`src/rtl/urv_wb_stage_pkg.sv`:
```
// Shared definitions for the uRV writeback stage: widths, load funct3 codes,
// FSM states and the register-file write payload.
package urv_wb_stage_pkg;

  localparam int unsigned XLEN   = 32;
  localparam int unsigned REG_W  = 5;
  localparam int unsigned FUN_W  = 3;
  localparam int unsigned ADDR_W = 2;
  localparam int unsigned ECC_W  = 7;

  localparam logic [FUN_W-1:0] FUN_LB  = 3'b000;
  localparam logic [FUN_W-1:0] FUN_LH  = 3'b001;
  localparam logic [FUN_W-1:0] FUN_LW  = 3'b010;
  localparam logic [FUN_W-1:0] FUN_LBU = 3'b100;
  localparam logic [FUN_W-1:0] FUN_LHU = 3'b101;

  typedef enum logic {
    ST_IDLE      = 1'b0,
    ST_LOAD_WAIT = 1'b1
  } wb_state_t;

  typedef struct packed {
    logic             store;
    logic [REG_W-1:0] rd;
    logic [XLEN-1:0]  value;
  } wb_write_t;

endpackage

```
`src/rtl/urv_wb_stage_if.sv`:
```
// Execute/data-memory side and register-file side of the writeback stage.
interface urv_wb_stage_if;
  import urv_wb_stage_pkg::*;

  logic              x_valid_i;
  logic              x_ready_o;
  logic [REG_W-1:0]  x_rd_i;
  logic              x_rd_write_i;
  logic [XLEN-1:0]   x_rd_value_i;
  logic              x_load_i;
  logic [FUN_W-1:0]  x_fun_i;
  logic [ADDR_W-1:0] x_dm_addr_i;
  logic              dm_load_done_i;
  logic [XLEN-1:0]   dm_data_l_i;
  logic              w_load_pending_o;
  logic [REG_W-1:0]  rf_rd_o;
  logic [XLEN-1:0]   rf_rd_value_o;
  logic [ECC_W-1:0]  rf_rd_ecc_o;
  logic              rf_rd_store_o;
  logic              w_bypass_rd_write_o;
  logic [XLEN-1:0]   w_bypass_rd_value_o;

  modport slave (
    input  x_valid_i, x_rd_i, x_rd_write_i, x_rd_value_i, x_load_i, x_fun_i,
           x_dm_addr_i, dm_load_done_i, dm_data_l_i,
    output x_ready_o, w_load_pending_o, rf_rd_o, rf_rd_value_o, rf_rd_ecc_o,
           rf_rd_store_o, w_bypass_rd_write_o, w_bypass_rd_value_o
  );

  modport master (
    output x_valid_i, x_rd_i, x_rd_write_i, x_rd_value_i, x_load_i, x_fun_i,
           x_dm_addr_i, dm_load_done_i, dm_data_l_i,
    input  x_ready_o, w_load_pending_o, rf_rd_o, rf_rd_value_o, rf_rd_ecc_o,
           rf_rd_store_o, w_bypass_rd_write_o, w_bypass_rd_value_o
  );
endinterface

```
`src/rtl/urv_ecc.sv`:
```
// 7-bit SEC-DED code over a 32-bit word: Hamming(38,32) check bits plus overall parity.
module urv_ecc (
  input  logic [31:0] dat_i,
  output logic [6:0]  ecc_o
);

  // Data bit i occupies codeword position 3,5,6,7,9,... (powers of two are check bits).
  function automatic logic [31:0] parity_mask(input int k);
    logic [31:0] m;
    int unsigned pos;
    m   = '0;
    pos = 2;
    for (int i = 0; i < 32; i++) begin
      pos = pos + 1;
      if ((pos & (pos - 1)) == 0) pos = pos + 1;
      m[i] = ((pos >> k) & 1) != 0;
    end
    return m;
  endfunction

  logic [5:0] hamming;

  for (genvar k = 0; k < 6; k++) begin : g_chk
    assign hamming[k] = ^(dat_i & parity_mask(k));
  end

  assign ecc_o = {^{dat_i, hamming}, hamming};

endmodule

```
`src/rtl/urv_wb_stage.sv`:
```
// uRV writeback stage: retires ALU results directly, waits for and aligns load data,
// and drives the register-file write port plus the W-stage bypass.
module urv_wb_stage
  import urv_wb_stage_pkg::*;
#(
  parameter int unsigned g_with_ecc = 0
) (
  input logic           clk_i,
  input logic           rst_n_i,
  urv_wb_stage_if.slave bus
);

  function automatic logic [XLEN-1:0] load_align(input logic [FUN_W-1:0]  fun,
                                                 input logic [ADDR_W-1:0] addr,
                                                 input logic [XLEN-1:0]   data);
    logic [7:0]  b;
    logic [15:0] h;
    b = data[{addr, 3'b000} +: 8];
    h = addr[1] ? data[31:16] : data[15:0];
    case (fun)
      FUN_LB:  return {{24{b[7]}}, b};
      FUN_LBU: return {24'b0, b};
      FUN_LH:  return {{16{h[15]}}, h};
      FUN_LHU: return {16'b0, h};
      default: return data;
    endcase
  endfunction

  wb_state_t         state, state_next;
  wb_write_t         wr_q, wr_next;
  logic              ready_q, ready_next;
  logic              pending_q, pending_next;
  logic [REG_W-1:0]  ld_rd, ld_rd_next;
  logic              ld_write, ld_write_next;
  logic [FUN_W-1:0]  ld_fun, ld_fun_next;
  logic [ADDR_W-1:0] ld_addr, ld_addr_next;
  logic [ECC_W-1:0]  ecc_q, ecc_next;

  always_ff @(posedge clk_i or negedge rst_n_i) begin
    if (!rst_n_i) state <= ST_IDLE;
    else          state <= state_next;
  end

  // Next state, latched load context and the next register-file write.
  always_comb begin
    state_next    = state;
    wr_next       = wr_q;
    wr_next.store = 1'b0;
    ld_rd_next    = ld_rd;
    ld_write_next = ld_write;
    ld_fun_next   = ld_fun;
    ld_addr_next  = ld_addr;
    unique case (state)
      ST_IDLE: begin
        if (bus.x_valid_i && ready_q) begin
          if (bus.x_load_i) begin
            ld_rd_next    = bus.x_rd_i;
            ld_write_next = bus.x_rd_write_i;
            ld_fun_next   = bus.x_fun_i;
            ld_addr_next  = bus.x_dm_addr_i;
            state_next    = ST_LOAD_WAIT;
          end else begin
            wr_next.rd    = bus.x_rd_i;
            wr_next.value = bus.x_rd_value_i;
            wr_next.store = bus.x_rd_write_i && (bus.x_rd_i != '0);
          end
        end
      end
      ST_LOAD_WAIT: begin
        if (bus.dm_load_done_i) begin
          wr_next.rd    = ld_rd;
          wr_next.value = load_align(ld_fun, ld_addr, bus.dm_data_l_i);
          wr_next.store = ld_write && (ld_rd != '0);
          state_next    = ST_IDLE;
        end
      end
    endcase
    ready_next   = (state_next == ST_IDLE);
    pending_next = (state_next == ST_LOAD_WAIT);
  end

  if (g_with_ecc != 0) begin : g_ecc
    urv_ecc u_ecc (.dat_i(wr_next.value), .ecc_o(ecc_next));
  end else begin : g_no_ecc
    assign ecc_next = '0;
  end

  always_ff @(posedge clk_i or negedge rst_n_i) begin
    if (!rst_n_i) begin
      wr_q      <= '0;
      ecc_q     <= '0;
      ready_q   <= 1'b1;
      pending_q <= 1'b0;
      ld_rd     <= '0;
      ld_write  <= 1'b0;
      ld_fun    <= '0;
      ld_addr   <= '0;
    end else begin
      wr_q      <= wr_next;
      ecc_q     <= ecc_next;
      ready_q   <= ready_next;
      pending_q <= pending_next;
      ld_rd     <= ld_rd_next;
      ld_write  <= ld_write_next;
      ld_fun    <= ld_fun_next;
      ld_addr   <= ld_addr_next;
    end
  end

  assign bus.x_ready_o           = ready_q;
  assign bus.w_load_pending_o    = pending_q;
  assign bus.rf_rd_o             = wr_q.rd;
  assign bus.rf_rd_value_o       = wr_q.value;
  assign bus.rf_rd_ecc_o         = ecc_q;
  assign bus.rf_rd_store_o       = wr_q.store;
  assign bus.w_bypass_rd_write_o = wr_q.store;
  assign bus.w_bypass_rd_value_o = wr_q.value;

endmodule

```
`src/flat_wrapper.sv`:
```
// flat-port wrapper written by rule: the top's interface ports become plain ports
module urv_wb_stage_flat import urv_wb_stage_pkg::*;
#(
  parameter int unsigned g_with_ecc = 0
)
  (clk_i, rst_n_i, bus_x_valid_i, bus_x_rd_i, bus_x_rd_write_i, bus_x_rd_value_i, bus_x_load_i, bus_x_fun_i, bus_x_dm_addr_i, bus_dm_load_done_i, bus_dm_data_l_i, bus_x_ready_o, bus_w_load_pending_o, bus_rf_rd_o, bus_rf_rd_value_o, bus_rf_rd_ecc_o, bus_rf_rd_store_o, bus_w_bypass_rd_write_o, bus_w_bypass_rd_value_o);
  urv_wb_stage_if bus_i ();
  input logic clk_i;
  input logic rst_n_i;
  input wire logic [$bits(bus_i.x_valid_i)-1:0] bus_x_valid_i;
  input wire logic [$bits(bus_i.x_rd_i)-1:0] bus_x_rd_i;
  input wire logic [$bits(bus_i.x_rd_write_i)-1:0] bus_x_rd_write_i;
  input wire logic [$bits(bus_i.x_rd_value_i)-1:0] bus_x_rd_value_i;
  input wire logic [$bits(bus_i.x_load_i)-1:0] bus_x_load_i;
  input wire logic [$bits(bus_i.x_fun_i)-1:0] bus_x_fun_i;
  input wire logic [$bits(bus_i.x_dm_addr_i)-1:0] bus_x_dm_addr_i;
  input wire logic [$bits(bus_i.dm_load_done_i)-1:0] bus_dm_load_done_i;
  input wire logic [$bits(bus_i.dm_data_l_i)-1:0] bus_dm_data_l_i;
  output wire logic [$bits(bus_i.x_ready_o)-1:0] bus_x_ready_o;
  output wire logic [$bits(bus_i.w_load_pending_o)-1:0] bus_w_load_pending_o;
  output wire logic [$bits(bus_i.rf_rd_o)-1:0] bus_rf_rd_o;
  output wire logic [$bits(bus_i.rf_rd_value_o)-1:0] bus_rf_rd_value_o;
  output wire logic [$bits(bus_i.rf_rd_ecc_o)-1:0] bus_rf_rd_ecc_o;
  output wire logic [$bits(bus_i.rf_rd_store_o)-1:0] bus_rf_rd_store_o;
  output wire logic [$bits(bus_i.w_bypass_rd_write_o)-1:0] bus_w_bypass_rd_write_o;
  output wire logic [$bits(bus_i.w_bypass_rd_value_o)-1:0] bus_w_bypass_rd_value_o;
  assign bus_i.x_valid_i = bus_x_valid_i;
  assign bus_i.x_rd_i = bus_x_rd_i;
  assign bus_i.x_rd_write_i = bus_x_rd_write_i;
  assign bus_i.x_rd_value_i = bus_x_rd_value_i;
  assign bus_i.x_load_i = bus_x_load_i;
  assign bus_i.x_fun_i = bus_x_fun_i;
  assign bus_i.x_dm_addr_i = bus_x_dm_addr_i;
  assign bus_i.dm_load_done_i = bus_dm_load_done_i;
  assign bus_i.dm_data_l_i = bus_dm_data_l_i;
  assign bus_x_ready_o = bus_i.x_ready_o;
  assign bus_w_load_pending_o = bus_i.w_load_pending_o;
  assign bus_rf_rd_o = bus_i.rf_rd_o;
  assign bus_rf_rd_value_o = bus_i.rf_rd_value_o;
  assign bus_rf_rd_ecc_o = bus_i.rf_rd_ecc_o;
  assign bus_rf_rd_store_o = bus_i.rf_rd_store_o;
  assign bus_w_bypass_rd_write_o = bus_i.w_bypass_rd_write_o;
  assign bus_w_bypass_rd_value_o = bus_i.w_bypass_rd_value_o;
  urv_wb_stage #(.g_with_ecc(g_with_ecc)) u_core (.clk_i(clk_i), .rst_n_i(rst_n_i), .bus(bus_i));
endmodule
```
`config.mk`:
```
export PLATFORM = ihp-sg13g2
export DESIGN_NAME = urv_wb_stage_flat
export DESIGN_NICKNAME = d
export VERILOG_FILES = /design/src/rtl/urv_wb_stage_pkg.sv /design/src/rtl/urv_wb_stage_if.sv /design/src/rtl/urv_ecc.sv /design/src/rtl/urv_wb_stage.sv /design/src/flat_wrapper.sv
export SDC_FILE = /design/constraint.sdc
export NUM_CORES = 1
export LEC_CHECK = 0
export BUFFER_PORTS_ARGS = -buffer_cell sg13g2_buf_2
export CORE_MARGIN = 30
export CORE_UTILIZATION = 51
export DETAILED_ROUTE_END_ITERATION = 10
export PLACE_DENSITY = 0.95
export SLEW_MARGIN = 20
export SYNTH_ARGS = -nofsm -noshare
export SYNTH_HDL_FRONTEND = slang
export SYNTH_SLANG_ARGS = --single-unit
export TNS_END_PERCENT = 100
```
`constraint.sdc`:
```
create_clock -name clk_i -period 1.7 [get_ports clk_i]
set_input_delay 0.17 -clock clk_i [delete_from_list [all_inputs] [get_ports clk_i]]
set_output_delay 0.17 -clock clk_i [all_outputs]
set_load 0.005 [all_outputs]
```
`ihp-sg13g2_excerpts/config.mk`:
```
# From ihp-sg13g2/config.mk (excerpt)
# The design's config.mk overrides what is set with ?=.
export DONT_USE_CELLS += \
sg13g2_lgcp_1 \
sg13g2_sighold \
sg13g2_slgcp_1 \
sg13g2_dfrbp_2
export IO_PLACER_V ?= Metal2
export IO_PLACER_H ?= Metal3
export MIN_ROUTING_LAYER    ?= Metal2
export MAX_ROUTING_LAYER    ?= Metal5
```
`ihp-sg13g2_excerpts/tech.lef`:
```
# From ihp-sg13g2/lef/sg13g2_tech.lef (excerpt)
LAYER Metal2
  TYPE ROUTING ;
  DIRECTION VERTICAL ;
  PITCH 0.48 ;
  WIDTH 0.20 ;
END Metal2
LAYER Metal3
  TYPE ROUTING ;
  DIRECTION HORIZONTAL ;
  PITCH 0.42 ;
  WIDTH 0.20 ;
END Metal3
LAYER Metal4
  TYPE ROUTING ;
  DIRECTION VERTICAL ;
  PITCH 0.48 ;
  WIDTH 0.20 ;
END Metal4
LAYER Metal5
  TYPE ROUTING ;
  DIRECTION HORIZONTAL ;
  PITCH 0.42 ;
  WIDTH 0.20 ;
END Metal5
# From ihp-sg13g2/lef/sg13g2_stdcell.lef (excerpt)
SITE CoreSite
  CLASS CORE ;
  SIZE 0.48 BY 3.78 ;
END CoreSite
```
`ihp-sg13g2_excerpts/setRC.tcl`:
```
# From ihp-sg13g2/setRC.tcl (excerpt)
# kohm/um and pF/um, for estimates until the routed wires are extracted.
set_layer_rc -layer Metal2 -resistance 2.53519E-03 -capacitance 1.69121E-04
set_layer_rc -layer Metal3 -resistance 1.54329E-03 -capacitance 1.82832E-04
set_layer_rc -layer Metal4 -resistance 6.31424E-04 -capacitance 1.66454E-04
set_layer_rc -layer Metal5 -resistance 6.84051E-04 -capacitance 8.57431E-05
set_wire_rc -signal -resistance 2.07259E-03 -capacitance 1.73072E-04
set_wire_rc -clock -resistance 2.48603E-03 -capacitance 1.44812E-04
```
`ihp-sg13g2_excerpts/cells.lib`:
```
/* An excerpt, not the whole library; the values are those that the flow read. Cells: for some kinds
   of gate, the type with the most total area after synthesis of the first run. It also covers part
   of the worst setup path after synthesis of the first run. Delay tables are given for some arcs of
   that path. Further tables are examples, with their first few index points only. Other cells,
   attributes and tables are omitted. */
/* ihp-sg13g2/lib/sg13g2_stdcell_typ_1p20V_25C.lib */
library (sg13g2_stdcell_typ_1p20V_25C) {
  delay_model : table_lookup;
  capacitive_load_unit (1,pf);
  leakage_power_unit : "1pW";
  time_unit : "1ns";
  voltage_unit : "1V";
  nom_temperature : 25;
  nom_voltage : 1.2;
  operating_conditions (sg13g2_stdcell_typ_1p20V_25C) {
    process : 1;
    temperature : 25;
    voltage : 1.2;
  }
  lu_table_template (TIMING_DELAY_7x7ds1) {
    variable_1 : input_net_transition;
    variable_2 : total_output_net_capacitance;
  }
  power_lut_template (passive_POWER_7x1ds1) {
    variable_1 : input_transition_time;
  }
  cell (sg13g2_a22oi_1) {
    area : 10.8486;
    cell_leakage_power : 138.865;
    pin (Y) {
      direction : "output";
      function : "!((A1*A2)+(B1*B2))";
      max_capacitance : 0.3;
    }
    pin (A1) {
      direction : "input";
      capacitance : 0.00310361;
    }
    pin (A2) {
      direction : "input";
      capacitance : 0.00309569;
    }
    pin (B1) {
      direction : "input";
      capacitance : 0.00303787;
    }
    pin (B2) {
      direction : "input";
      capacitance : 0.00301539;
    }
  }
  cell (sg13g2_buf_1) {
    area : 7.2576;
    cell_leakage_power : 110.317;
    pin (X) {
      direction : "output";
      function : "A";
      max_capacitance : 0.3;
    }
    pin (A) {
      direction : "input";
      capacitance : 0.00226339;
    }
  }
  cell (sg13g2_dfrbpq_1) {
    area : 48.9888;
    cell_leakage_power : 510.516;
    pin (Q) {
      direction : "output";
      function : "IQ";
      max_capacitance : 0.3;
      timing () {
        related_pin : "CLK";
        timing_sense : non_unate;
        timing_type : rising_edge;
        cell_fall (TIMING_DELAY_7x7ds1) {
          index_1 ("0.0186, 0.0966, 0.174, 0.3294, 0.6408, 1.263, 2.5074");
          index_2 ("0.001, 0.0234, 0.039, 0.0648, 0.108, 0.18, 0.3");
          values ( \
            "0.154285, 0.209118, 0.243731, 0.300859, 0.396453, 0.555453, 0.820278", \
            "0.191894, 0.246853, 0.281603, 0.338701, 0.434144, 0.593605, 0.857955", \
            "0.217177, 0.272107, 0.306819, 0.363899, 0.459339, 0.618299, 0.883161", \
            "0.253708, 0.308658, 0.343414, 0.400468, 0.495945, 0.654813, 0.919667", \
            "0.304544, 0.359502, 0.394272, 0.451322, 0.546755, 0.705678, 0.97054", \
            "0.373717, 0.428682, 0.463415, 0.520528, 0.615938, 0.774976, 1.03977", \
            "0.460282, 0.51517, 0.549932, 0.607023, 0.702482, 0.861511, 1.12629" \
          );
        }
      }
    }
    pin (CLK) {
      direction : "input";
      capacitance : 0.00276968;
      internal_power () {
        rise_power (passive_POWER_7x1ds1) {
          index_1 ("0.0186, 0.0966");
          values ( \
            "0.0110468, 0.0106605" \
          );
        }
      }
    }
    pin (D) {
      direction : "input";
      capacitance : 0.00141962;
    }
    pin (RESET_B) {
      direction : "input";
      capacitance : 0.00508666;
    }
    ff (IQ,IQN) {
      clear : "RESET_B'";
      clocked_on : "CLK";
      next_state : "D";
    }
  }
  cell (sg13g2_mux2_1) {
    area : 18.144;
    cell_leakage_power : 246.339;
    pin (X) {
      direction : "output";
      function : "(!S*A0)+(S*A1)";
      max_capacitance : 0.3;
    }
    pin (A0) {
      direction : "input";
      capacitance : 0.00278055;
    }
    pin (A1) {
      direction : "input";
      capacitance : 0.00288461;
    }
    pin (S) {
      direction : "input";
      capacitance : 0.00505031;
    }
  }
  cell (sg13g2_nand2_1) {
    area : 7.2576;
    cell_leakage_power : 81.2456;
    pin (Y) {
      direction : "output";
      function : "!(A*B)";
      max_capacitance : 0.3;
    }
    pin (A) {
      direction : "input";
      capacitance : 0.00288593;
    }
    pin (B) {
      direction : "input";
      capacitance : 0.00297812;
    }
  }
  cell (sg13g2_nand3_1) {
    area : 9.072;
    pin (Y) {
      direction : "output";
      function : "!(A*B*C)";
      max_capacitance : 0.3;
      timing () {
        related_pin : "A";
        timing_sense : negative_unate;
        timing_type : combinational;
        cell_rise (TIMING_DELAY_7x7ds1) {
          index_1 ("0.0186, 0.0966, 0.174, 0.3294, 0.6408, 1.263, 2.5074");
          index_2 ("0.001, 0.0234, 0.039, 0.0648, 0.108, 0.18, 0.3");
          values ( \
            "0.0256186, 0.0893872, 0.132626, 0.204086, 0.323584, 0.523091, 0.854981", \
            "0.0492942, 0.132368, 0.176997, 0.248766, 0.368561, 0.568178, 0.900278", \
            "0.0610425, 0.166523, 0.216295, 0.290763, 0.410918, 0.610094, 0.942383", \
            "0.0764684, 0.219743, 0.282208, 0.3685, 0.496372, 0.6983, 1.03041", \
            "0.093772, 0.296743, 0.380926, 0.493789, 0.64748, 0.868578, 1.20932", \
            "0.109851, 0.394886, 0.516224, 0.669968, 0.874703, 1.14801, 1.53438", \
            "0.116703, 0.512206, 0.685813, 0.909425, 1.19502, 1.56868, 2.06045" \
          );
        }
      }
    }
    pin (A) {
      direction : "input";
      capacitance : 0.00287977;
    }
    pin (B) {
      direction : "input";
      capacitance : 0.00300949;
    }
    pin (C) {
      direction : "input";
      capacitance : 0.00297917;
    }
  }
  cell (sg13g2_o21ai_1) {
    area : 9.072;
    pin (Y) {
      direction : "output";
      function : "!((A1+A2)*B1)";
      max_capacitance : 0.3;
      timing () {
        related_pin : "A2";
        timing_sense : negative_unate;
        timing_type : combinational;
        cell_rise (TIMING_DELAY_7x7ds1) {
          index_1 ("0.0186, 0.0966, 0.174, 0.3294, 0.6408, 1.263, 2.5074");
          index_2 ("0.001, 0.0234, 0.039, 0.0648, 0.108, 0.18, 0.3");
          values ( \
            "0.0584838, 0.216364, 0.323736, 0.501108, 0.797254, 1.29094, 2.11355", \
            "0.0878974, 0.251992, 0.359716, 0.537206, 0.834034, 1.32767, 2.1505", \
            "0.108542, 0.286795, 0.394957, 0.572486, 0.869307, 1.3633, 2.186", \
            "0.138326, 0.351492, 0.466028, 0.646014, 0.942668, 1.43697, 2.25916", \
            "0.182284, 0.454787, 0.590403, 0.787454, 1.09313, 1.58775, 2.4096", \
            "0.246029, 0.602823, 0.773941, 1.01491, 1.36082, 1.8818, 2.7062", \
            "0.341258, 0.812032, 1.03885, 1.34698, 1.78162, 2.39048, 3.28783" \
          );
        }
      }
    }
    pin (A1) {
      direction : "input";
      capacitance : 0.00337155;
    }
    pin (A2) {
      direction : "input";
      capacitance : 0.0033406;
    }
    pin (B1) {
      direction : "input";
      capacitance : 0.00320963;
    }
  }
}
```
# ---- The excerpt's cells in the synthesized netlist of the first run
# lib_cell count total_area_um2
set synth_cell_usage {}
lappend synth_cell_usage {dfrbpq_1 51 2498.4}
lappend synth_cell_usage {a22oi_1 38 412.2}
lappend synth_cell_usage {buf_1 44 319.3}
lappend synth_cell_usage {mux2_1 15 272.2}
lappend synth_cell_usage {nand2_1 34 246.8}
lappend synth_cell_usage {nand3_1 21 190.5}
lappend synth_cell_usage {o21ai_1 15 136.1}
lappend synth_cell_usage {{types not in the excerpt (21)} 90 1056.0}
lappend synth_cell_usage {total 308 5131.5}

# ---- Slew, load and delay along the worst setup path after synthesis of the first run
# OpenSTA, ideal clock, no wires.
dict set report synth_launch {
  path_type {reg2reg}
  launch_clk_at_ns 0.0000
}
# lib_cell pins edges input_transition_ns fanout load_cap_pF arc_delay_ns t_out_ns
set synth_arcs {}
lappend synth_arcs {dfrbpq_1 {CLK -> Q} {rise -> fall} 0.0000 1 0.0084 0.1635 0.1635}
lappend synth_arcs {buf_8 {A -> X} {fall -> fall} 0.0358 9 0.0269 0.0804 0.2439}
lappend synth_arcs {mux2_2 {S -> X} {fall -> rise} 0.0262 2 0.0062 0.1397 0.3836}
lappend synth_arcs {nand2b_1 {B -> Y} {rise -> fall} 0.0345 1 0.0032 0.0520 0.4355}
lappend synth_arcs {o21ai_1 {A2 -> Y} {fall -> rise} 0.0350 1 0.0031 0.0797 0.5152}
lappend synth_arcs {nand3b_1 {C -> Y} {rise -> fall} 0.0699 1 0.0036 0.0925 0.6077}
lappend synth_arcs {buf_4 {A -> X} {fall -> fall} 0.0600 7 0.0255 0.0994 0.7071}
lappend synth_arcs {buf_8 {A -> X} {fall -> fall} 0.0354 10 0.0284 0.0808 0.7879}
lappend synth_arcs {nand3_1 {A -> Y} {fall -> rise} 0.0267 1 0.0014 0.0293 0.8172}
dict set report synth_path_end {
  t_arrival_ns 0.8172
  required_time_ns 1.5800
  setup_slack_ns 0.7628
}

==> summary.txt, run 1 <==
Power and ir drop
  • Power density over cell area: roughly 670 nW/um2
  • Comb pwr share: 0.325
  • VDD IR-drop max: 5360 uV
  • Leakage power total: 252 nW
  • Switching Share: 0.274
  • Clk network pwr share: 0.114
  • Sw Pwr: 1.18 mW
  • Design internal power: 3.12 mW
  • Seq pwr share: 0.562

Critical path
  • CP arrival: 1.53 ns
  • Max FO, Critical Path: 8
  • CP Launch Type: flip-flop
  • Crit Path Category: reg -> reg
  • Worst Path Required: 1.82 ns
  • CP endpoint kind: flip-flop

Layout
  • Layout Utilization: 0.657
  • Diodes inserted: 0
  • Layout area overhead: 25.6%
  • Post-route insts no fill: 454
  • Share of layout cells above drive strength 1: 0.370
  • Filler cells: 503
  • Layout Nets: 531

STA
  • Final period utilization: 0.831
  • Fmax: 708 MHz
  • Tmin final: approximately 1.4 ns
  • Worst-Margin Slew: 0.311 ns
  • Max-fanout violation count: 0
  • RSZ-0062 raised after global routing: false
  • Setup TNS Final: 0 ns
  • Clock skew: 0.00930 ns
  • Setup violations, final: 0
  • Rel. slew slack: 0.876
  • Final Hold Fails: 0
  • Final Max Tran Viols: 0

Routing
  • Vias per cell: ~6.4
  • Drt wl/cell: 36.2 um
  • Routed length on Metal4: 996 um
  • TritonRoute pass-1 iters: 5
  • WL Metal2: about 8 mm
  • Post-Route WL: approximately 16 mm
  • DR iter-0 viols: 239
  • Final ANT Viol Nets: 0
  • Vias: 2,915
  • DR WL Metal3: approximately 7.3 mm
  • Drc violations: 0

Global route
  • Antenna violations before repair: 0
  • Vias in the first global route: roughly 2,800
  • Tot GR Track Use: 0.0830
  • First-pass GRT wire length: 22.7 mm
  • Largest net degree at the start of global routing: 9
  • Overflow after GRT: 0

Floorplan
  • Initial Util: 0.523
  • Die footprint: 25,700 um2
  • Core area: 9810 um2
  • Row cnt: 26
  • Io pins: 160
  • N_taps: 0
  • Die width: 160 um
  • Die Span Y: 160 um

CTS
  • Reg clk slew, reported paths: roughly 0.05 ns
  • TritonCTS buffer count: 9
  • CTS Buffer Depth: 2
  • Clock sink count: 51
  • Root Driver: buf_4
  • Post-CTS Setup Repair Bufs: 0
  • CTS tree: done
  • CTS Hold Buffers Added: 0
  • Clock latency on the worst-skew pair: 0.24 ns
  • Post_cts resized: 0
  • Htree depth: 3

Logic synthesis
  • Synth warn: 1
  • Yosys cell types: 28
  • Syn Area/Cell: around 17 um2
  • Synth Flop Type: dfrbpq_1
  • Register bit total from synthesis: between 50 and 60
  • Post-synthesis sequential area ratio: 0.487
  • Mapped cell area: 5130 um2
  • Synth Instances: 308

Place
  • Dpl cells: 440
  • Port bufs: 152
  • Dpl hpwl: 13.9 mm
  • Final GP Congestion: 0.636

Min path
  • HP Class: in -> reg

Run status
  • Status: finished, final reports clean

Flow run
  • Max_cap viols: 0
-- worst max-delay path, cell delays in order (launching register included) --
cell and delay [ns]:
dfrbpq_1 0.21, nor4_1 0.26, buf_1 0.23, buf_1 0.20, buf_1 0.20, a22oi_1 0.13
nand3_1 0.07
-- metrics by stage --
| step | total power, mW | hold slack (ns) | area, um2 | worst slack [ns] |
|---|---|---|---|---|
| 3_5_place_dp | 3.82 | 0.282 | 6290 | 0.324 |
| 5_1_grt | 4.49 | 0.0858 | 6440 | 0.195 |
| 2_1_floorplan | 3.13 | 0.260 | 5180 | 0.763 |
| 4_1_cts | 4.30 | 0.0987 | 6440 | 0.308 |
| 6_report | 4.30 | 0.102 | 6440 | 0.288 |
| 3_3_place_gp | 3.75 | 0.276 | 6290 | 0.392 |
-- Yosys cell counts, types with 8 or more instances --
cell type,count,area share
buf_1,44,0.062
a21o_1,9,0.022
nand2_1,34,0.048
buf_2,12,0.021
nand3_1,21,0.037
a221oi_1,12,0.034
dfrbpq_1,51,0.49
a22oi_1,38,0.080
mux2_1,15,0.053
nor2b_1,9,0.016
o21ai_1,15,0.027
inv_1,8,0.0085
-- final timing paths --
| kind | depth (start not counted) | slack (ns) | start | end |
|---|---|---|---|---|
| setup / recovery | 6 | 0.29 | u_core.state | u_core.bus.rf_rd_value_o[0] |
| hold / removal | 3 | 0.10 | bus_x_rd_write_i | u_core.bus.rf_rd_store_o |
| setup reg to reg | 6 | 0.29 | u_core.state | u_core.bus.rf_rd_value_o[0] |
| hold reg to reg | 2 | 0.30 | u_core.bus.rf_rd_o[0] | u_core.bus.rf_rd_o[0] |
| max in group asynchronous | 3 | 1.01 | rst_n_i | u_core.bus.rf_rd_value_o[25] |
| min in group asynchronous | 1 | 0.15 | rst_n_i | u_core.state |
-- flip-flops by register name, summed over array words and instances (netlist names) --
register / flops
u_core.bus.rf_rd_value_o: 32
u_core.bus.rf_rd_o: 5
u_core.ld_rd: 5
u_core.ld_fun: 3
u_core.ld_addr: 2
u_core.bus.rf_rd_store_o: 1
u_core.bus.x_ready_o: 1
u_core.ld_write: 1
u_core.state: 1
-- kinds of logic after synthesis --
kind of cell / synth area share
AND/OR/NAND/NOR: 0.151
flip-flops: 0.487
other: 0.00141
buffers and inverters: 0.112
multiplexers: 0.0792
AO/OA/AOI/OAI: 0.169
-- power groups by stage --
stage	registers (mW)	logic [mW]	clock network (mW)
3_3_place_gp	2.42	1.33	0
6_report	2.41	1.39	0.488
2_1_floorplan	2.38	0.755	0
5_1_grt	2.45	1.51	0.529
3_5_place_dp	2.44	1.39	0
4_1_cts	2.41	1.40	0.487
-- metal layers --
layer | vias up | track usage | share of wire
Metal1 | 1399 | - | -
Metal2 | 1350 | 0.207 | 0.49
Metal3 | 164 | 0.129 | 0.44
Metal4 | 2 | 0.00538 | 0.061
Metal5 | - | 0 | 0.0011
-- layout make-up --
cell class / count / area (um2) / area share
clock buffer: 9 / 131 / 0.0203
timing repair buffer: 188 / 1640 / 0.255
multi-input combinational: 186 / 2050 / 0.318
sequential: 51 / 2500 / 0.388
inverter: 8 / 43.5 / 0.00676
tie: 7 / 50.8 / 0.00788
clock inverter: 5 / 27.2 / 0.00422
-- placed cells by master, fill, tap and decap left out, drive strengths merged, types with 4 or more instances in the layout --
| master | n |
|---|---|
| nor3 | 5 |
| inv | 13 |
| nand3 | 21 |
| nand2 | 34 |
| nor2b | 11 |
| a221oi | 12 |
| mux2 | 16 |
| buf | 197 |
| a21o | 9 |
| nand2b | 6 |
| tielo | 7 |
| o21ai | 15 |
| nor2 | 4 |
| dfrbpq | 51 |
| a22oi | 38 |
(Power assumes the default switching activity.)
==> run 2, diff against run 1 <==
Settings changed: ABC_AREA set to 1, CORE_UTILIZATION 51 to 44, PLACE_DENSITY 0.95 to 0.89.
Clock period 1.7 ns to 1.2 ns, I/O delays scaled along.
==> run 2 against run 1 <==
Compared with the run above: area after synthesis grew 7.4%; synthesized cell count grew 32%; register-to-register slack got worse by 0.20 ns; utilization decreased by 8.6 points; flip-flop and latch count is the same; worst setup slack got worse by 0.20 ns; first-iteration DRC count grew 0.84%; combinational power is 35% higher; sequential share of layout area decreased by 2.9 points; non-clock buffer count is 14 higher; sequential power is 37% higher; largest cell class unchanged.
==> summary.txt, run 2 <==
CTS
  • Post_cts resized: 0
  • CTS Buffer Depth: 2
  • Htree depth: 3
  • Clock sink count: a little over 50
  • CTS Hold Buffers Added: 0
  • Reg clk slew, reported paths: ~0.060 ns
  • CTS tree: done
  • Root Driver: buf_4
  • Clock latency on the worst-skew pair: 0.24 ns
  • Post-CTS Setup Repair Bufs: 0
  • TritonCTS buffer count: 9

Logic synthesis
  • Yosys cell types: 23
  • Post-synthesis sequential area ratio: 0.453
  • Area fraction of the dominant cell type after synthesis: 0.453
  • Synth Flop Type: dfrbpq_1
  • Synth Instances: 407
  • Syn Area/Cell: around 14 um2
  • Register bit total from synthesis: 51
  • Synth area leader: dfrbpq_1
  • Mapped cell area: 5510 um2
  • Largest cells by area after synthesis: dfrbpq_1, nand2_1, a22oi_1, buf_1, nand3_1
  • Dominant cell by count in the synthesized netlist: nand2_1
  • Synth warn: 1
  • Most instantiated cells after synthesis: nand2_1, buf_1, dfrbpq_1

STA
  • RSZ-0062 raised after global routing: false
  • Final Hold Fails: 0
  • Final Max Tran Viols: 0
  • Rel. slew slack: 0.866
  • Tmin final: 1.11 ns
  • Worst-Margin Slew: 0.335 ns
  • WHS: 0.0444 ns
  • PnR worst setup slack: between 0.08 and 0.09 ns
  • Setup TNS Final: 0 ns
  • Final period utilization: 0.929
  • Clock skew: 0.0105 ns
  • Max-fanout violation count: 0
  • Setup violations, final: 0
  • Fmax: 897 MHz

Routing
  • Drc violations: 0
  • Vias: between 3,000 and 4,000
  • Vias per cell: 5.75
  • Drt wl/cell: between 20 and 30 um
  • Post-Route WL: 16.9 mm
  • Final ANT Viol Nets: 0
  • DR iter-0 viols: 241
  • DR WL Metal3: 7.45 mm
  • WL Metal2: 8.62 mm
  • TritonRoute pass-1 iters: 4
  • Routed length on Metal4: 880 um

Power and ir drop
  • Pwr Total: between 5 and 6 mW
  • Comb pwr share: 0.320
  • Seq pwr share: 0.565
  • Power density over cell area: 841 nW/um2
  • Leakage power total: 366 nW
  • Design internal power: 4.24 mW
  • Switching Share: 0.276
  • VDD IR-drop max: between 20,000 and 25,000 uV
  • Sw Pwr: 1.62 mW
  • Clk network pwr share: 0.115

Layout
  • Layout area overhead: 26.4%
  • Post-route cell area: 6970 um2
  • Layout Nets: roughly 640
  • Max FFs per register: 32
  • Share of layout cells above drive strength 1: 0.320
  • Commonest non-fill, non-tap cell in the layout: buf_2
  • Most frequent cells in the layout: buf_2, nand2_1, dfrbpq_1
  • Diodes inserted: 0

Place
  • Pre-CTS setup slack: slightly above 0.04 ns
  • Placed cell areas: 6800 um2
  • Dpl hpwl: about 15 mm
  • Port bufs: 152
  • Final GP Congestion: between 0.6 and 0.7

Global route
  • Largest net degree at the start of global routing: 9
  • Vias in the first global route: 3,105
  • Overflow after GRT: 0
  • First-pass GRT wire length: 23.2 mm
  • Antenna violations before repair: 0
  • Tot GR Track Use: 0.0742

Floorplan
  • Io pins: 160
  • Initial Util: 0.452
  • Die Span Y: 172 um
  • N_taps: 0
  • Die footprint: between 20,000 and 30,000 um2
  • Core area: 12,200 um2
  • Die width: 172 um
  • Row cnt: 29

Run status
  • Status: finished, final reports clean

Critical path
  • CP arrival: 1.24 ns
  • Worst Setup SP: u_core.ld_addr[1]
  • Worst Path Required: about 1.3 ns
  • Crit Reg-Reg Startpoint: u_core.ld_addr[1]
  • Crit Path Category: reg -> reg
  • Family with the most delay on the worst path: simple AND/OR/NAND/NOR gates
  • Max FO, Critical Path: 7
  • Cell mode on critical path: nand2_1
  • Cells along the critical path: inv_1 -> nand2_1 -> nand2_1 -> and2_1 -> nand2_2 -> buf_1 -> nand3_1 -> nand2_1 -> nand2_1
  • Largest stage delay, worst path: 0.24 ns
  • CP endpoint kind: flip-flop
  • CP Launch Type: flip-flop
  • Slowest cell on the critical path: dfrbpq_2
  • Buffers & Inverters on Critical Path: 2

Flow run
  • Max_cap viols: 0

Min path
  • HP Start: bus_x_dm_addr_i[0]
  • HP Class: in -> reg
## run 2: changes by cell type after synthesis, moves of 9 or more
cell      change
a221oi_1     -12
a21o_1        -9
inv_1        +17
buf_1         +9
nand3_1      +14
nand2_1     +104
## run 2: worst paths after layout
check | end | slack, ns | cells after the start
worst min-delay path | u_core.ld_addr[0] | 0.04 | 3
worst min register to register | u_core.bus.rf_rd_o[0] | 0.30 | 2
min in group asynchronous | u_core.bus.rf_rd_value_o[1] | 0.15 | 1
max in group asynchronous | u_core.bus.rf_rd_o[1] | 0.72 | 3
worst max-delay path | u_core.bus.rf_rd_value_o[24] | 0.09 | 9
worst max register to register | u_core.bus.rf_rd_value_o[24] | 0.09 | 9
## run 2: layout make-up
cell class	instances	area, um2
fillers	700	5240
flip-flops and latches	51	2500
multi-input cells	266	2310
repair buffers	202	1810
inverters	26	147
clock buffers	9	131
tie cells	7	50.8
clock inverters	5	27.2
## run 2: logic make-up (layout without fill, tap and decap cells)
family	Yosys count	in the layout	share of synthesized area
muxes	8	8	0.0263
AOI/OAI and AO/OA	63	63	0.115
DFF	51	51	0.453
other	1	7	0.00132
buffers and inverters	89	242	0.127
and+or+nand+nor	195	195	0.277
## run 2: stage by stage
stage / util / instances
final: 0.571 / 566
after global routing: 0.571 / 566
after CTS: 0.570 / 566
after detailed placement: 0.557 / 552
after global placement: 0.557 / 552
after floorplan: - / 413
## run 2: routing by layer
metal	track usage	up-vias	part of all wire
Metal5	0	-	0
Metal4	0.00123	0	0.052
Metal3	0.117	153	0.44
Metal2	0.186	1452	0.51
Metal1	-	1647	-
## run 2: power by group through the flow
stage	combinational [mW]	clock (mW)	sequential, mW
2_1_floorplan	0.996	0	3.28
3_5_place_dp	1.89	0	3.34
4_1_cts	1.90	0.690	3.31
3_3_place_gp	1.84	0	3.32
5_1_grt	2.08	0.750	3.35
6_report	1.88	0.675	3.31
## run 2: tightest hold or removal path, cell delays in order
cell     delay (ns)
buf_2          0.06
nor2_1         0.05
a21oi_1        0.03
==> run 3, diff against run 2 <==
Settings changed: CORE_UTILIZATION 44 to 30, PLACE_DENSITY 0.89 to 0.68, SYNTH_HIERARCHICAL set to 1.
==> run 3 against run 2 <==
Compared with the run above: die area increased by 30%; clock skew fell by 0.0025 ns; total power fell by 0.43%; sequential share of layout area down 0.063 points; area after synthesis increased by 0.69%; clock power up 3%; register-to-register slack improved by 0.02 ns; first-iteration DRC count is 15% lower; largest power group unchanged.
==> summary.txt, run 3 <==
Place
  • Dpl hpwl: 15.1 mm
  • Port bufs: 152
  • Final GP Congestion: 0.590
  • Placed cell areas: a little under 7000 um2
  • Dpl cells: approximately 560

Critical path
  • Buffers & Inverters on Critical Path: 3
  • Family with the most delay on the worst path: simple AND/OR/NAND/NOR gates
  • Max FO, Critical Path: 8
  • Worst Path Required: 1.34 ns
  • CP arrival: ~1.2 ns
  • Largest stage delay, worst path: 0.20 ns
  • CP Launch Type: flip-flop
  • Slowest cell on the critical path: dfrbpq_1
  • Crit Path Category: reg -> reg
  • Reg-to-reg slack, setup: 0.11 ns
  • Cells along the critical path: inv_1 -> and3_1 -> nor2b_2 -> nor2_2 -> buf_8 -> buf_1 -> a22oi_1 -> nand2_1
  • CP endpoint kind: flip-flop

CTS
  • CTS Buffer Depth: 2
  • CTS tree: done
  • Clock latency on the worst-skew pair: between 0.2 and 0.3 ns
  • Reg clk slew, reported paths: 0.06 ns
  • TritonCTS buffer count: 9
  • Clock sink count: ~50
  • CTS Hold Buffers Added: 0
  • Root Driver: buf_4
  • Htree depth: 3

Floorplan
  • Core area: 17,900 um2
  • Initial Util: 0.310
  • Die width: 196 um
  • Die footprint: slightly below 40,000 um2
  • Die Span Y: 196 um
  • N_taps: 0
  • Io pins: 160
  • Row cnt: 35

STA
  • Clock skew: 0.00803 ns
  • Final Hold Fails: 0
  • Final Max Tran Viols: 0
  • Tmin final: 1.09 ns
  • Setup violations, final: 0
  • Worst-Margin Slew: approximately 0.25 ns
  • Max-fanout violation count: 0
  • Final period utilization: 0.911
  • RSZ-0062 raised after global routing: false
  • Fmax: 915 MHz
  • Setup TNS Final: 0 ns
  • Rel. slew slack: 0.900

Logic synthesis
  • Synth warn: 4
  • Most instantiated cells after synthesis: nand2_1, dfrbpq_1, buf_1
  • Synth Instances: 412
  • Register bit total from synthesis: 51
  • Synth area leader: dfrbpq_1
  • Largest cells by area after synthesis: dfrbpq_1, nand2_1, a22oi_1, nand3_1, buf_1
  • Mapped cell area: roughly 5600 um2
  • Post-synthesis sequential area ratio: 0.450
  • Yosys cell types: 25
  • Synth Flop Type: dfrbpq_1
  • Dominant cell by count in the synthesized netlist: nand2_1
  • Syn Area/Cell: approximately 13 um2
  • Area fraction of the dominant cell type after synthesis: 0.450

Global route
  • Vias in the first global route: 3,337
  • Antenna violations before repair: 0
  • First-pass GRT wire length: around 25 mm
  • Overflow after GRT: 0
  • Tot GR Track Use: 0.0607
  • Largest net degree at the start of global routing: 9

Routing
  • Drt wl/cell: ~31 um
  • Vias: 3,212
  • Post-Route WL: 17.6 mm
  • Drc violations: 0
  • TritonRoute pass-1 iters: 5
  • Final ANT Viol Nets: 0
  • DR iter-0 viols: 206
  • Vias per cell: 5.64

Min path
  • HP Class: in -> reg

Layout
  • Most frequent cells in the layout: buf_2, nand2_1, dfrbpq_1
  • Multi-input logic area: about 2300 um2
  • Post-route insts no fill: 570
  • Commonest non-fill, non-tap cell in the layout: buf_2
  • Max FFs per register: 32
  • Filler cells: 1,193
  • Post-route cell area: 6980 um2
  • Reg area: 2500 um2
  • Layout area overhead: 25.7%
  • Diodes inserted: 0
  • Share of layout cells above drive strength 1: 0.326
  • Layout Nets: 647

Flow run
  • Max_cap viols: 0

Power and ir drop
  • VDD IR-drop max: 8940 uV
  • Leakage power total: 714 nW
  • Power density over cell area: 837 nW/um2

Run status
  • Status: finished, final reports clean
[run 3: cell count changes in the layout (fill, tap and decap cells not counted), moves of 3 or more]
cell / change
buf_2: +4
nand2_1: -9
inv_1: +6
nand2_2: -4
a21oi_1: +5
buf_1: -7
mux2_1: -3
buf_4: +5
nor3_1: -3
a22oi_1: -3
o21ai_1: +9
[run 3: cells by family (layout without fill, tap and decap cells)]
group           Yosys count  count (layout)  share of synthesized area
compound gates           74              74                      0.132
flops                    51              51                      0.450
buf+inv                  98             250                      0.142
mux                       5               5                     0.0163
other cells               1               7                    0.00131
simple gates            183             183                      0.259
[run 3: repair_timing]
action	CTS	global route
setup buffers	0	1
setup endpoints to repair	0	14
resized for setup	0	4
[run 3: worst paths after layout]
kind | startpoint | to | cells past startpoint
max in group asynchronous | rst_n_i | u_core/bus.w_load_pending_o | 3
max reg2reg | u_core/bus.w_load_pending_o | u_core/bus.rf_rd_value_o[22] | 8
min in group asynchronous | rst_n_i | u_core/bus.rf_rd_value_o[14] | 1
min reg2reg | u_core/bus.rf_rd_o[4] | u_core/bus.rf_rd_o[4] | 2
max | u_core/bus.w_load_pending_o | u_core/bus.rf_rd_value_o[22] | 8
min | bus_dm_load_done_i | u_core/bus.x_ready_o | 2
[run 3: per-stage QoR]
| step | hold WS [ns] | util | setup slack, ns | power (mW) |
|---|---|---|---|---|
| 5_1_grt | 0.0170 | 0.390 | 0.0180 | 6.21 |
| 2_1_floorplan | 0.202 | - | 0.286 | 4.26 |
| 4_1_cts | 0.0311 | 0.388 | 0.0481 | 5.89 |
| 6_report | 0.0478 | 0.390 | 0.107 | 5.84 |
| 3_3_place_gp | 0.278 | 0.379 | 0.0926 | 5.15 |
| 3_5_place_dp | 0.293 | 0.380 | 0.0587 | 5.20 |
[run 3: layout make-up]
cell class,count,area share
timing repair buffer,202,0.260
sequential,51,0.358
tie,7,0.00728
inverter,34,0.0278
clock inverter,5,0.00390
multi-input combinational,262,0.324
clock buffer,9,0.0187
[run 3: routing by layer]
metal	track usage	routed length [um]
Metal3	0.0991	7990
Metal4	0	394
Metal5	0	0
Metal2	0.149	9220
[run 3: power breakdown]
part / internal [mW] / switching [mW] / total [mW]
registers: 3.04 / 0.263 / 3.30
clock network: 0.290 / 0.402 / 0.692
logic: 0.895 / 0.948 / 1.84
[run 3: worst reg2reg max path: cells and delay by family (launching register included)]
family	cells	stage delay, ns
compound gates	1	0.13
simple gates	4	0.38
flops	1	0.20
buf+inv	3	0.29
